`config.mk`:
```
export PLATFORM = asap7
export DESIGN_NAME = instr_trace_encoder
export DESIGN_NICKNAME = d
export VERILOG_FILES = /design/src/rtl/instr_trace_encoder.sv
export SDC_FILE = /design/constraint.sdc
export NUM_CORES = 1
export LEC_CHECK = 0
export BUFFER_PORTS_ARGS = -buffer_cell BUFx2_ASAP7_75t_R
export CORE_UTILIZATION = 45
export CORNER = WC
export DETAILED_ROUTE_END_ITERATION = 12
export GPL_ROUTABILITY_DRIVEN = 0
export PLACE_DENSITY = 0.65
export SYNTH_ARGS = -nofsm -noshare
export SYNTH_HDL_FRONTEND = slang
export SYNTH_SLANG_ARGS = --single-unit
```
`constraint.sdc`:
```
# times in ps, capacitances in fF
create_clock -name clk -period 610 [get_ports clk]
set_clock_uncertainty 10 [all_clocks]
set_input_delay 30.5 -clock clk [delete_from_list [all_inputs] [get_ports clk]]
set_output_delay 30.5 -clock clk [all_outputs]
set_load 5 [all_outputs]
```
`src/rtl/instr_trace_encoder.sv`:
```
// instr_trace_encoder
// Recovers the 6-bit opcode from the execute-stage control bundle and
// queues {pc, opcode, illegal} trace records in a small FIFO drained over
// a valid/ready handshake. The pipeline is never stalled. When the FIFO is
// full and nothing is leaving, the record is dropped and counted instead.
//
// Build option: define TRACE_SKIP_NOP_EN to keep NOP bundles out of the
// trace entirely. NOPs are then not retired and can never cause a drop.
// Without the macro, NOPs are recorded like any other instruction.

module instr_trace_encoder #(
    parameter int PC_W  = 32,
    parameter int DEPTH = 8,
    parameter int CNT_W = 16
) (
    input  logic             clk,
    input  logic             rst,
    input  logic             in_valid,
    input  logic [PC_W-1:0]  in_pc,
    input  logic [3:0]       Exe_Cmd,
    input  logic             mem_read,
    input  logic             mem_write,
    input  logic             WB_Enable,
    input  logic             is_immediate,
    input  logic [1:0]       Branch_Type,
    output logic             out_valid,
    input  logic             out_ready,
    output logic [PC_W-1:0]  out_pc,
    output logic [5:0]       out_opcode,
    output logic             out_illegal,
    output logic             overflow,
    output logic [CNT_W-1:0] drop_cnt,
    output logic [CNT_W-1:0] retired_cnt
);

    localparam int AW = $clog2(DEPTH);
    localparam int PW = AW + 1;

    // {illegal, opcode}. An unmatched bundle reads back as opcode 3F with illegal set.
    logic [6:0] enc_code;
    logic       is_nop;
    logic       record_en;

    logic [PC_W-1:0] mem_pc  [DEPTH];
    logic [5:0]      mem_op  [DEPTH];
    logic            mem_ill [DEPTH];

    logic [PW-1:0] wr_ptr;
    logic [PW-1:0] rd_ptr;
    logic [AW-1:0] wr_idx;
    logic [AW-1:0] rd_idx;
    logic          full;
    logic          empty;
    logic          pop;
    logic          push;
    logic          drop;

    // Combinational decode of the control bundle back into its opcode.
    always_comb begin
        enc_code = {1'b1, 6'h3F};
        if (Branch_Type != 2'b00) begin
            // Branches carry no memory access or writeback, and their ALU command is don't-care.
            if (!mem_read && !mem_write && !WB_Enable) begin
                case (Branch_Type)
                    2'b01:   enc_code = {1'b0, 6'd40};
                    2'b10:   enc_code = {1'b0, 6'd41};
                    default: enc_code = {1'b0, 6'd42};
                endcase
            end
        end else if (!mem_read && !mem_write && !WB_Enable) begin
            enc_code = 7'd0;
        end else if (WB_Enable && !mem_read && !mem_write && !is_immediate) begin
            case (Exe_Cmd)
                4'b0000: enc_code = {1'b0, 6'd1};
                4'b0010: enc_code = {1'b0, 6'd3};
                4'b0100: enc_code = {1'b0, 6'd5};
                4'b0101: enc_code = {1'b0, 6'd6};
                4'b0110: enc_code = {1'b0, 6'd7};
                4'b0111: enc_code = {1'b0, 6'd8};
                // SLA and SLL produce identical control words, so they cannot be told apart; report SLA.
                4'b1000: enc_code = {1'b0, 6'd9};
                4'b1001: enc_code = {1'b0, 6'd11};
                4'b1010: enc_code = {1'b0, 6'd12};
                default: enc_code = {1'b1, 6'h3F};
            endcase
        end else if (WB_Enable && !mem_write && is_immediate) begin
            if (!mem_read) begin
                case (Exe_Cmd)
                    4'b0000: enc_code = {1'b0, 6'd32};
                    4'b0010: enc_code = {1'b0, 6'd33};
                    default: enc_code = {1'b1, 6'h3F};
                endcase
            end else if (Exe_Cmd == 4'b0000) begin
                enc_code = {1'b0, 6'd36};
            end
        end else if (mem_write && !mem_read && !WB_Enable && is_immediate
                     && Exe_Cmd == 4'b0000) begin
            enc_code = {1'b0, 6'd37};
        end
    end

    assign is_nop = (enc_code == 7'd0);

`ifdef TRACE_SKIP_NOP_EN
    assign record_en = in_valid && !is_nop;
`else
    assign record_en = in_valid;
`endif

    assign wr_idx = wr_ptr[AW-1:0];
    assign rd_idx = rd_ptr[AW-1:0];
    assign empty  = (wr_ptr == rd_ptr);
    assign full   = (wr_ptr[AW] != rd_ptr[AW]) && (wr_idx == rd_idx);
    assign pop    = !empty && out_ready;
    // A pop in the same cycle frees the slot, so a full FIFO still accepts the push.
    assign push   = record_en && (!full || pop);
    assign drop   = record_en && full && !pop;

    // Record storage. Contents need no reset because the pointers decide what is valid.
    always_ff @(posedge clk) begin
        if (!rst && push) begin
            mem_pc[wr_idx]  <= in_pc;
            mem_op[wr_idx]  <= enc_code[5:0];
            mem_ill[wr_idx] <= enc_code[6];
        end
    end

    // Pointer update. Both pointers carry one extra wrap bit to tell full from empty.
    always_ff @(posedge clk) begin
        if (rst) begin
            wr_ptr <= '0;
            rd_ptr <= '0;
        end else begin
            if (push) wr_ptr <= wr_ptr + PW'(1);
            if (pop)  rd_ptr <= rd_ptr + PW'(1);
        end
    end

    // Retired count wraps. Drop count saturates. Overflow is sticky until reset.
    always_ff @(posedge clk) begin
        if (rst) begin
            retired_cnt <= '0;
            drop_cnt    <= '0;
            overflow    <= 1'b0;
        end else begin
            if (push) retired_cnt <= retired_cnt + CNT_W'(1);
            if (drop) begin
                overflow <= 1'b1;
                if (drop_cnt != {CNT_W{1'b1}}) drop_cnt <= drop_cnt + CNT_W'(1);
            end
        end
    end

    // Head entry drives the outputs directly. Zeros are forced while empty so reset values are clean.
    always_comb begin
        out_valid   = !empty;
        out_pc      = '0;
        out_opcode  = '0;
        out_illegal = 1'b0;
        if (!empty) begin
            out_pc      = mem_pc[rd_idx];
            out_opcode  = mem_op[rd_idx];
            out_illegal = mem_ill[rd_idx];
        end
    end

endmodule

```
-- Word level (Yosys, flattened, before mapping)
Memories as Yosys holds them, arrays and structs flattened. A register that Yosys moved wholly into a read port is not among the register bits.
Cells that the tools add are included.
- mux-type cells: 21
- eq/ne operators: 7
- reduce and logical (&&, ||, !) cells: 29
- add/sub/neg operators: 4
- operator list (cell ; count):
    7-bit 2-to-1 mux ; 8
    16-bit by 1-bit adder with 16-bit output, second input constant ; 2
    32-bit 2-to-1 mux ; 1
    3-bit 2-to-1 mux ; 6
    1-bit logical AND ; 17
    16-bit != test, second input constant ; 1
    7-bit one-hot mux with 2 select lines ; 1
    4-bit by 1-bit adder with 4-bit output, second input constant ; 2
    1-bit logical NOT ; 8
    6-bit 2-to-1 mux ; 1
    4-bit by 2-bit == test with 1-bit output, second input constant ; 1
    4-bit == test ; 1
    4-bit logical NOT ; 1
    2-bit one-hot mux with 2 select lines ; 1
    3-bit == test ; 1
    1-bit 2-to-1 mux ; 3
    2-bit by 1-bit == test with 1-bit output, second input constant ; 1
    2-bit == test, second input constant ; 1
    2-bit AND reduction ; 1
    2-bit nonzero test ; 1
    1-bit logical OR ; 1
    1-bit != test ; 1
- logic and storage cells: 70
- output and inout bits: 73
- flip-flop bits (word level): 41
- RAM bits: 312
- bits of input ports: 46
- ROM bits: 112
- memories: 4
- memories (name ; words ; bits a word ; read ports ; clocked after Yosys merged registers in ; wr ports ; line ; RTL):
    mem_pc ; 8 ; 32 ; 1 ; 1 ; 1 ; 44 ; logic [PC_W-1:0] mem_pc [DEPTH];
    (name not given) ; 16 ; 7 ; 1 ; 0 ; 0 ; 73 ; case (Exe_Cmd)
    mem_op ; 8 ; 6 ; 1 ; 1 ; 1 ; 45 ; logic [5:0] mem_op [DEPTH];
    mem_ill ; 8 ; 1 ; 1 ; 1 ; 1 ; 46 ; logic mem_ill [DEPTH];

-- Depth between registers and ports, before layout
Gate-level depths: netlist of run 1.
- word-level depth: 10
- depth in mapped cells: 9
- gate-level depth less buffers: 5

-- Least setup slack after synthesis of run 1
OpenSTA, ideal clock, no wires.
- kind: reg-to-reg
- start: register wr_ptr[2]
- end: memory mem_pc[4][16]
- cell stages (with the launch flop): 9
- arrival: 447.4 ps
- period minus slack after synthesis: 485.7 ps
- slack: 124.3 ps
- required time: 571.7 ps
- buffers on the path: 3
- setup time: 28.3 ps
- cell sequence: DFFHQNx1 -> XNOR2x2 -> AND5x1 -> BUFx3 -> OR4x1 -> BUFx2 -> BUFx2 -> NAND2x1 -> OA21x2
- longest elaborated chain between the ends: 8
- elaborated cells between the ends (all ways): 11
- classes of those cells: eq/ne (2); mux (2); reduce/logical (7)
- RTL lines (item ; line ; RTL):
    start, declared ; 48 ; logic [PW-1:0] wr_ptr;
    start signal, assigned ; 134 ; if (push) wr_ptr <= wr_ptr + PW'(1);
    4-bit == test / 3-bit == test (equally long branches) ; 112, 113 ;
    1-bit logical NOT / 1-bit logical AND (equally long branches) ; -- ;
    1-bit logical AND / 1-bit logical NOT (equally long branches) ; 114, 116 ;
    1-bit logical OR ; 116 ; assign push = record_en && (!full || pop);
    1-bit logical AND ; 116 ;
    1-bit logical AND ; 121 ; if (!rst && push) begin
    1-bit 2-to-1 mux ; 121 ;
    1-bit 2-to-1 mux (not written as such) ; 122 ; mem_pc[wr_idx] <= in_pc;
    end, declared ; 44 ;
Several ways; a longest one is shown, not always the timed one.

==> impl_metrics.tcl, run 1 <==
set metrics [dict create \
    hold_violations 0 \
    synthesis.nets 2037 \
    place_area_um2 251 \
    post-synth-top-count-cell "DFFHQNx1" \
    hold_path_startpoint "in_pc[2]" \
    io_pins 119 \
    routed_via_density 7.48 \
    total_leakage_power_nw 3610 \
    syn_inst 1991 \
    achievable-frequency_mhz 1620 \
    cp-start-kind "register" \
    fin_setup_tns_ps -19.1 \
    setup_repair_after_global_routing_missed_its_margin "yes" \
    dieWidth_um 25.4 \
    clkSlewWorstSetupHoldPaths_ps 24 \
    cp_max_fo 58 \
    flow.area_growth_from_synthesis_pct 10.7 \
    mappedNetlistArea_um2 247 \
    synth.yosys.seq_area_share 0.410 \
    hold_path.class "in2reg" \
    insertion_delay_ps 129 \
    std_cell_rows 86 \
    gr-usage-m4 0.0206 \
    globalRoute.totalOverflow 0 \
    power.density_cell_area_nw_per_um2 5910 \
    critPathRequiredTime_ps 570 \
    globalRouteTotalUtil 0.0939 \
    fin_total_pwr_mw 1.62 \
    post_route_cells_drive_above_1_share 0.389 \
    r2r-start "wr_ptr[2]" \
    htree_num_levels 1 \
    firstDrtPassIters 4 \
    start_util 0.456 \
    worst_ep_arrival_time_ps 576 \
    die_h_um 25.4 \
    synth_simple_gate_area_frac 0.234 \
    cts_tree "done" \
    antenna-diode-count 0 \
    final_period_minus_worst_setup_slack_ps 617 \
    die_area_um2 648 \
    timing.setup.critical_path_class "reg2out" \
    synth_comb_area_leader "compound AO/OA/AOI/OAI gates" \
    yosys.area_share.adder 0 \
    netlist_top_cells_area "DFFHQNx1 (41%), NAND2x1 (11%), OA21x2 (7.8%)" \
    gr-usage-m2 0.230 \
    final_cell_area_um2 274 \
    route.antenna.remaining_nets 0 \
    postSynth.asyncResetShare 0 \
    max_slew_vio_count 0 \
    synth_top_area_cell "DFFHQNx1" \
    first_global_vias 15679 \
    routing_layer_with_the_top_usage_in_global_route "M2" \
    violations "negative setup slack" \
    ir_drop_uv 2140 \
    placeableCoreArea_um2 543 \
    drt-initial-drc-count 327 \
    slew_headroom 0.183 \
    whs_path_depth 4 \
    kind_of_capture_point_of_the_worst_setup_path "output port" \
    postSynth.topFlopCell "DFFHQNx1" \
    drc 0 \
    clock_sink_count 348 \
    groute.layer.m3.usage 0.191 \
    timing.final.crit_share 1.01 \
    finalSetupViolations 4 \
    synthesized_area_fraction_occupied_by_xor_and_xnor_cells 0.0144 \
    cts_buf_count 21 \
    detailroute.via_count 17386 \
    max_slew.worst_pin.slew_ps 261 \
    reg2regPathDepth 7 \
    synth_warnings 1 \
    totalWireLength_um 5210 \
    synth_seq_cells 348 \
    grt_start_max_net_pins 79 \
    cts.root.buffer_cell "BUFx8" \
    buffer_ports.inserted 118 \
    cap_viol_max_count 0 \
    max-clock-path-buffers 3 \
    final_critical_path_setup_slack_ps -6.58 \
    run_status "complete, but fails checks" \
    synth_common_cells "DFFHQNx1 (348), NAND2x1 (313), INVx1 (222)" \
    final_nets 2185 \
    synth.distinct_cells 35 \
    yosysTopAreaCellShare 0.410 \
    detailedPlacementHpwl_um 3140 \
    synth-compound-area-share 0.245 \
    num-fill-cells 2766 \
    global_route_wire_length_before_repair_um 8000 \
    postSynthAreaPerCell_um2 0.124 \
    post_drt_wl_per_cell_um 2.24 \
]
[per-layer routing]
layer  vias to the layer above  wire [µm]  part of all wire
M1                        6885          -                 -
M6                           0          0                 0
M5                           0         84             0.016
M2                        9613       2190              0.42
M7                           -          0                 0
M3                         788       2510              0.48
M4                         100        433             0.083
[where the power goes]
part	internal (mW)	switching (mW)	leakage [nW]
Combinational	0.258	0.210	2380
Sequential	0.683	0.0552	1050
Clock	0.225	0.185	181
Total	1.17	0.450	3610
[layout by cell type, fill, tap and decap left out, types with 5 or more instances in the layout]
| cell type | netlist | layout |
|---|---|---|
| AND2x2 | 99 | 99 |
| AND3x1 | 29 | 29 |
| AND4x1 | 39 | 39 |
| AO21x1 | 176 | 176 |
| AO22x1 | 24 | 24 |
| AOI21x1 | 8 | 8 |
| BUFx16f | 0 | 24 |
| BUFx2 | 167 | 268 |
| BUFx3 | 14 | 12 |
| BUFx4f | 0 | 7 |
| BUFx6f | 3 | 18 |
| DFFHQNx1 | 348 | 345 |
| INVx1 | 222 | 219 |
| NAND2x1 | 313 | 313 |
| NOR2x1 | 50 | 50 |
| NOR3x1 | 5 | 5 |
| OA211x2 | 155 | 155 |
| OA21x2 | 188 | 188 |
| OA31x2 | 8 | 8 |
| OAI21x1 | 7 | 7 |
| OR2x2 | 8 | 8 |
| OR3x1 | 68 | 68 |
| OR4x1 | 17 | 17 |
| OR5x1 | 7 | 7 |
| XNOR2x2 | 16 | 16 |
[final timing paths]
check,endpoint,slack (ps)
max,out_pc[23],-7
min,mem_pc[6][2],3
max reg2reg,mem_pc[1][31],43
min reg2reg,overflow,70
[final cells by class]
| cell class | instances | area [µm²] | area share |
|---|---|---|---|
| Inverter | 222 | 9.83 | 0.0359 |
| Multi-Input combinational cell | 1236 | 122 | 0.446 |
| Timing Repair Buffer | 310 | 26.7 | 0.0975 |
| Tap cell | 172 | 5.02 | 0.0183 |
| Clock inverter | 2 | 0.175 | 0.000639 |
| Sequential cell | 348 | 102 | 0.371 |
| Clock buffer | 34 | 8.41 | 0.0307 |
[metrics by stage]
stage	setup WS (ps)	hold slack (ps)	util	instances
2_1_floorplan	124	37.6	-	1991
3_3_place_gp	58.9	70.1	0.463	2140
3_5_place_dp	56.8	70.7	0.463	2140
4_1_cts	0.687	0.526	0.500	2316
5_1_grt	-14.1	0.973	0.504	2324
6_report	-6.58	3.12	0.504	2324
[cells by family (layout without fill, tap and decap cells)]
family,Yosys count,in the layout
AOI/OAI and AO/OA,573,573
xor gates and xnor gates,22,22
buffers and inverters,407,568
DFF,348,348
and+or+nand+nor,641,641
[sequential cells by signal, indices dropped and copies added, names as in the netlist, named ones only]
register / cells
drop_cnt: 16
mem_op: 48
mem_pc: 256
overflow: 1
rd_ptr: 4
retired_cnt: 16
wr_ptr: 4
[repair_timing]
action	4_1_cts	5_1_grt
resized for setup	37	44
endpoints found under the setup margin	39	39
gates cloned	1	2
hold endpoints to repair	277	0
hold buffers	134	0
setup buffers	5	6
pin swaps	3	13
[worst max-delay path, stage by stage (launching register included)]
cell and delay [ps]:
DFFHQNx3 113, BUFx12f 41, BUFx16f 37, OA211x2 87
OR3x1 45, OA211x2 58, BUFx6f 33
Note: power is estimated with default switching activity, not from simulation.
==> inputs of run 2 (changes only) <==
PLACE_DENSITY = unset   (was 0.65)
TNS_END_PERCENT = 5   (was unset)
==> run 2 against run 1 <==
The flow now finishes without violations; clock power fell by 2%; via count rose by 0.66%; critical endpoint is now out_pc[7]; global-route usage grew 0.24 points; worst hold slack better by 0.91 ps; critical path depth unchanged; register-to-register slack lost 5 ps; die area unchanged; sequential cell count is the same; non-clock buffer count increased by 3; combinational power is essentially flat; wire length is 3.4% higher.
==> impl_metrics.tcl, run 2 (synthesis gave the netlist of run 1 again) <==
set metrics [dict create \
    gr-usage-m4 0.0187 \
    post_route_cells_drive_above_1_share 0.390 \
    grt_start_max_net_pins 82 \
    buffer_ports.inserted 118 \
    clkPwrFrac 0.249 \
    fin_setup_tns_ps 0 \
    reg_top3 "mem_pc (256), mem_op (48)" \
    first_global_vias 15747 \
    final_nets 2188 \
    r2r_end "mem_pc[4][22]" \
    timing.setup.critical_path_class "reg2out" \
    groute.layer.m3.usage 0.194 \
    die_h_um 25.4 \
    comb_power_share 0.292 \
    routing_layer_with_the_top_usage_in_global_route "M2" \
    kind_of_capture_point_of_the_worst_setup_path "output port" \
    ir_drop_uv 2180 \
    worst_path_top_cell_family_by_delay "flip-flops" \
    die_area_um2 648 \
    max_slew_vio_count 0 \
    worst_path_largest_cell_delay_ps 131 \
    area_taken_by_multi_input_logic_gates_um2 122 \
    max_slew.worst_pin.slew_ps 273 \
    netSwitchingFraction 0.278 \
    power.density_cell_area_nw_per_um2 5890 \
    globalRoute.totalOverflow 0 \
    mostFrequentLayoutCell "DFFHQNx1" \
    clock_sink_count 348 \
    max-clock-path-buffers 3 \
    final_period_minus_worst_setup_slack_ps 610 \
    cap_viol_max_count 0 \
    placeableCoreArea_um2 543 \
    global_route_wire_length_before_repair_um 8160 \
    flow.area_growth_from_synthesis_pct 10.7 \
    totalWireLength_um 5390 \
    cts.root.buffer_cell "BUFx8" \
    num-fill-cells 2853 \
    route.antenna.remaining_nets 0 \
    drt-initial-drc-count 273 \
    dieWidth_um 25.4 \
    largest_reg_flops 256 \
    slew_headroom 0.148 \
    hold_violations 0 \
    detailroute.via_count 17500 \
    holdWs_ps 4.03 \
    clkSlewWorstSetupHoldPaths_ps 24 \
    path_cells "BUFx6f > BUFx16f > OA211x2 > OR3x1 > OA211x2 > BUFx4f" \
    place_area_um2 251 \
    cp-start-kind "register" \
    htree_num_levels 1 \
    hold_path_startpoint "in_pc[30]" \
    timing.critical_path.slowest_stage_cell "DFFHQNx3" \
    registers.top_by_ff_count "mem_pc" \
    start_util 0.456 \
    min_to "mem_pc[4][30]" \
    total_leakage_power_nw 3620 \
    internal_power_mw 1.16 \
    worst_ep_arrival_time_ps 569 \
    achievable-frequency_mhz 1640 \
    netSwitchingPower_mw 0.449 \
    std_cell_rows 86 \
    power.sequential.fraction 0.459 \
    routed_via_density 7.52 \
    cts_buf_count 21 \
    timing.final.crit_share 1.00 \
    io_pins 119 \
    whs_path_depth 4 \
    insertion_delay_ps 129 \
    hold_path.class "in2reg" \
    ff2ff_setup_slack_ps 38 \
    path_buf_inv 3 \
    fin_total_pwr_mw 1.61 \
    finalSetupViolations 0 \
    globalRouteTotalUtil 0.0962 \
    reg2regPathDepth 8 \
    post_drt_wl_per_cell_um 2.31 \
    run_status "completed" \
    cts_tree "done" \
    detailedPlacementHpwl_um 3130 \
    cp_common_cell "OA211x2" \
    antenna-diode-count 0 \
    critPathRequiredTime_ps 570 \
    cp_max_fo 49 \
    ff_latch_area_um2 102 \
    drc 0 \
    r2r-start "wr_ptr[0]" \
    final_cell_area_um2 274 \
    setup_repair_after_global_routing_missed_its_margin "yes" \
    firstDrtPassIters 4 \
    most-common-layout-cells "DFFHQNx1 (344), NAND2x1 (313), BUFx2 (259)" \
    gr-usage-m2 0.240 \
]
-- run 2: worst max-delay path by stage --
| stage | startpoint | end | slack [ps] | cells after the start |
|---|---|---|---|---|
| detailed placement | wr_ptr[0] | mem_pc[2][20] | 81 | 6 |
| global placement | wr_ptr[0] | mem_pc[2][19] | 85 | 6 |
| finish | register | out_pc[7] | 0.2 | 6 |
| floorplan | wr_ptr[2] | mem_pc[4][16] | 124 | 8 |
| CTS | register | out_pc[29] | -15 | 6 |
| global route | register | out_pc[8] | -18 | 6 |
-- run 2: layout make-up --
| type | count | area share |
|---|---|---|
| Sequential cell | 348 | 0.371 |
| Tap cell | 172 | 0.0183 |
| Timing Repair Buffer | 313 | 0.0989 |
| Inverter | 222 | 0.0359 |
| Clock inverter | 3 | 0.000798 |
| Multi-Input combinational cell | 1236 | 0.446 |
| Clock buffer | 33 | 0.0297 |
-- run 2: power groups by stage --
stage	Combinational [mW]	Clock, mW	Sequential (mW)
6_report	0.471	0.401	0.741
5_1_grt	0.495	0.423	0.746
4_1_cts	0.448	0.407	0.741
3_5_place_dp	0.425	0	0.759
3_3_place_gp	0.423	0	0.759
2_1_floorplan	0.381	0	0.752
-- run 2: per-stage QoR --
stage,worst slack (ps),cells,utilization
3_5_place_dp,80.6,2141,0.463
6_report,0.172,2327,0.505
4_1_cts,-15.2,2313,0.497
5_1_grt,-17.9,2327,0.505
2_1_floorplan,124,1991,-
3_3_place_gp,85.5,2141,0.463
-- run 2: timing repair --
item                       4_1_cts  5_1_grt
hold endpoints to repair       270        3
cloned                           0        3
setup buffers                    2       10
setup endpoints to repair       39       39
gates resized for setup         21       87
hold buffers                   134        1
pin swaps                        0       12
-- run 2: metal layers --
metal | vias to the layer above | routed length (µm)
M6 | 0 | 0
M3 | 840 | 2550
M1 | 6891 | -
M5 | 0 | 111
M7 | - | 0
M2 | 9678 | 2290
M4 | 91 | 443
-- run 2: worst min-delay path: cells and delay by family --
kind,cells,cell delay [ps]
buffers and inverters,3,93
AO/OA/AOI/OAI,1,39
==> inputs of run 3 (changes only) <==
CELL_PAD_IN_SITES_DETAIL_PLACEMENT = 0   (was unset)
CELL_PAD_IN_SITES_GLOBAL_PLACEMENT = 2   (was unset)
CORE_UTILIZATION = 38   (was 45)
GPL_TIMING_DRIVEN = 0   (was unset)
PLACE_DENSITY_LB_ADDON = 0.1   (was unset)
==> run 3 against run 2 <==
The flow now finishes with violations (negative setup slack); clock power rose by 18%; via count is 5.7% higher; non-clock buffer count grew 131; first-iteration DRC count increased by 16%; largest power group unchanged.
==> impl_metrics.tcl, run 3 (synthesis gave the netlist of run 1 again) <==
set metrics [dict create \
    place_area_um2 263 \
    worst_ep_arrival_time_ps 573 \
    placeableCoreArea_um2 647 \
    netSwitchingPower_mw 0.484 \
    clock_sink_count 348 \
    ir_drop_uv 2500 \
    hold_path.class "in2reg" \
    routed_via_density 7.32 \
    totalWireLength_um 6820 \
    dieWidth_um 27.5 \
    area_taken_by_multi_input_logic_gates_um2 122 \
    power.sequential.fraction 0.424 \
    holdWs_ps 10.3 \
    num-fill-cells 3408 \
    cp-start-kind "register" \
    mostFrequentLayoutCell "DFFHQNx1" \
    ff_latch_area_um2 101 \
    io_pins 119 \
    netSwitchingFraction 0.278 \
    largest_reg_flops 256 \
    fin_total_pwr_mw 1.74 \
    most-common-layout-cells "DFFHQNx1 (348), BUFx2 (313), NAND2x1 (313)" \
    first_global_vias 16733 \
    post_drt_wl_per_cell_um 2.70 \
    globalRoute.totalOverflow 0 \
    cts.root.buffer_cell "BUFx8" \
    final_period_minus_worst_setup_slack_ps 614 \
    final_cell_area_um2 289 \
    internal_power_mw 1.25 \
    layout.core_utilization 0.447 \
    violations "negative setup slack" \
    timing.setup.critical_path_class "reg2out" \
    cap_viol_max_count 0 \
    flow.area_growth_from_synthesis_pct 17.0 \
    antenna-diode-count 0 \
    clkPwrFrac 0.271 \
    numPlacedInstances 2342 \
    detailroute.via_count 18498 \
    registers.top_by_ff_count "mem_pc" \
    drc 0 \
    achievable-frequency_mhz 1630 \
    cts_buf_count 22 \
    total_leakage_power_nw 3960 \
    slew_headroom 0.428 \
    route.antenna.remaining_nets 0 \
    setup_repair_after_global_routing_missed_its_margin "yes" \
    final_nets 2320 \
    comb_power_share 0.305 \
    cp_max_fo 10 \
    firstDrtPassIters 4 \
    routed-wl-m4_um 384 \
    std_cell_rows 94 \
    m3_wirelength_um 3240 \
    max_slew_vio_count 0 \
    insertion_delay_ps 133 \
    drt-initial-drc-count 317 \
    max-clock-path-buffers 3 \
    global_route_wire_length_before_repair_um 9940 \
    clkSlewWorstSetupHoldPaths_ps 24 \
    globalRouteTotalUtil 0.105 \
    final_critical_path_setup_slack_ps -3.66 \
    run_status "complete, but fails checks" \
    drt-m2-wl_um 3050 \
    timing.final.crit_share 1.01 \
    post_route_cells_drive_above_1_share 0.424 \
    hold_violations 0 \
    pre_cts_ws_ps 44.1 \
    die_h_um 27.5 \
    die_area_um2 757 \
    kind_of_capture_point_of_the_worst_setup_path "output port" \
    grt_start_max_net_pins 22 \
    reg_top3 "mem_pc (256), mem_op (48)" \
    power.density_cell_area_nw_per_um2 6020 \
    finalSetupViolations 3 \
    critPathRequiredTime_ps 570 \
    max_slew.worst_pin.slew_ps 183 \
    number_of_non_filler_instances_in_the_completed_layout 2526 \
    cts_tree "done" \
    start_util 0.382 \
    buffer_ports.inserted 115 \
    htree_num_levels 1 \
    detailedPlacementHpwl_um 4620 \
    fin_setup_tns_ps -4.49 \
]
-- run 3: final cells by class --
type | count | share of cell area
repair buffers | 260 | 0.0740
well taps | 236 | 0.0238
flip-flops and latches | 348 | 0.351
clock inverters | 2 | 0.000504
inverters | 222 | 0.0337
clock buffers | 38 | 0.0352
plain buffers | 184 | 0.0602
multi-input cells | 1236 | 0.422
-- run 3: final timing paths --
| check | from | to | slack, ps | depth (start not counted) |
|---|---|---|---|---|
| hold reg to reg | overflow | overflow | 70 | 1 |
| hold / removal | rst | drop_cnt[10] | 10 | 5 |
| setup / recovery | register | out_pc[30] | -4 | 9 |
| setup reg to reg | wr_ptr[0] | mem_pc[6][26] | 25 | 9 |
-- run 3: power groups by stage --
stage	combinational, mW	clock [mW]	sequential, mW
4_1_cts	0.523	0.477	0.739
2_1_floorplan	0.381	0	0.752
3_5_place_dp	0.464	0	0.757
6_report	0.531	0.472	0.739
5_1_grt	0.555	0.493	0.743
3_3_place_gp	0.463	0	0.756
-- run 3: worst max-delay path, cell delays in order, from the launching register on --
cell and delay, ps:
DFFHQNx1 105, BUFx3 47, BUFx12f 31, BUFx12f 32
NAND2x1 13, OA211x2 53, AO21x1 34, OA211x2 57
BUFx3 34, BUFx6f 28
-- run 3: routing by layer --
metal / global-route usage / vias to the layer above / part of all wire
M4: 0.0162 / 126 / 0.056
M7: 0 / - / 0
M1: - / 7159 / -
M3: 0.214 / 765 / 0.48
M2: 0.265 / 10446 / 0.45
M6: 0 / 0 / 0
M5: 0.0144 / 2 / 0.020
-- run 3: repair_timing --
| action | 4_1_cts | 5_1_grt |
|---|---|---|
| hold buffers | 128 | 0 |
| pin swaps | 8 | 2 |
| gates resized for setup | 188 | 47 |
| endpoints found under the setup margin | 39 | 57 |
| setup buffers | 13 | 0 |
| endpoints found under the hold margin | 270 | 0 |
| cloned | 3 | 1 |
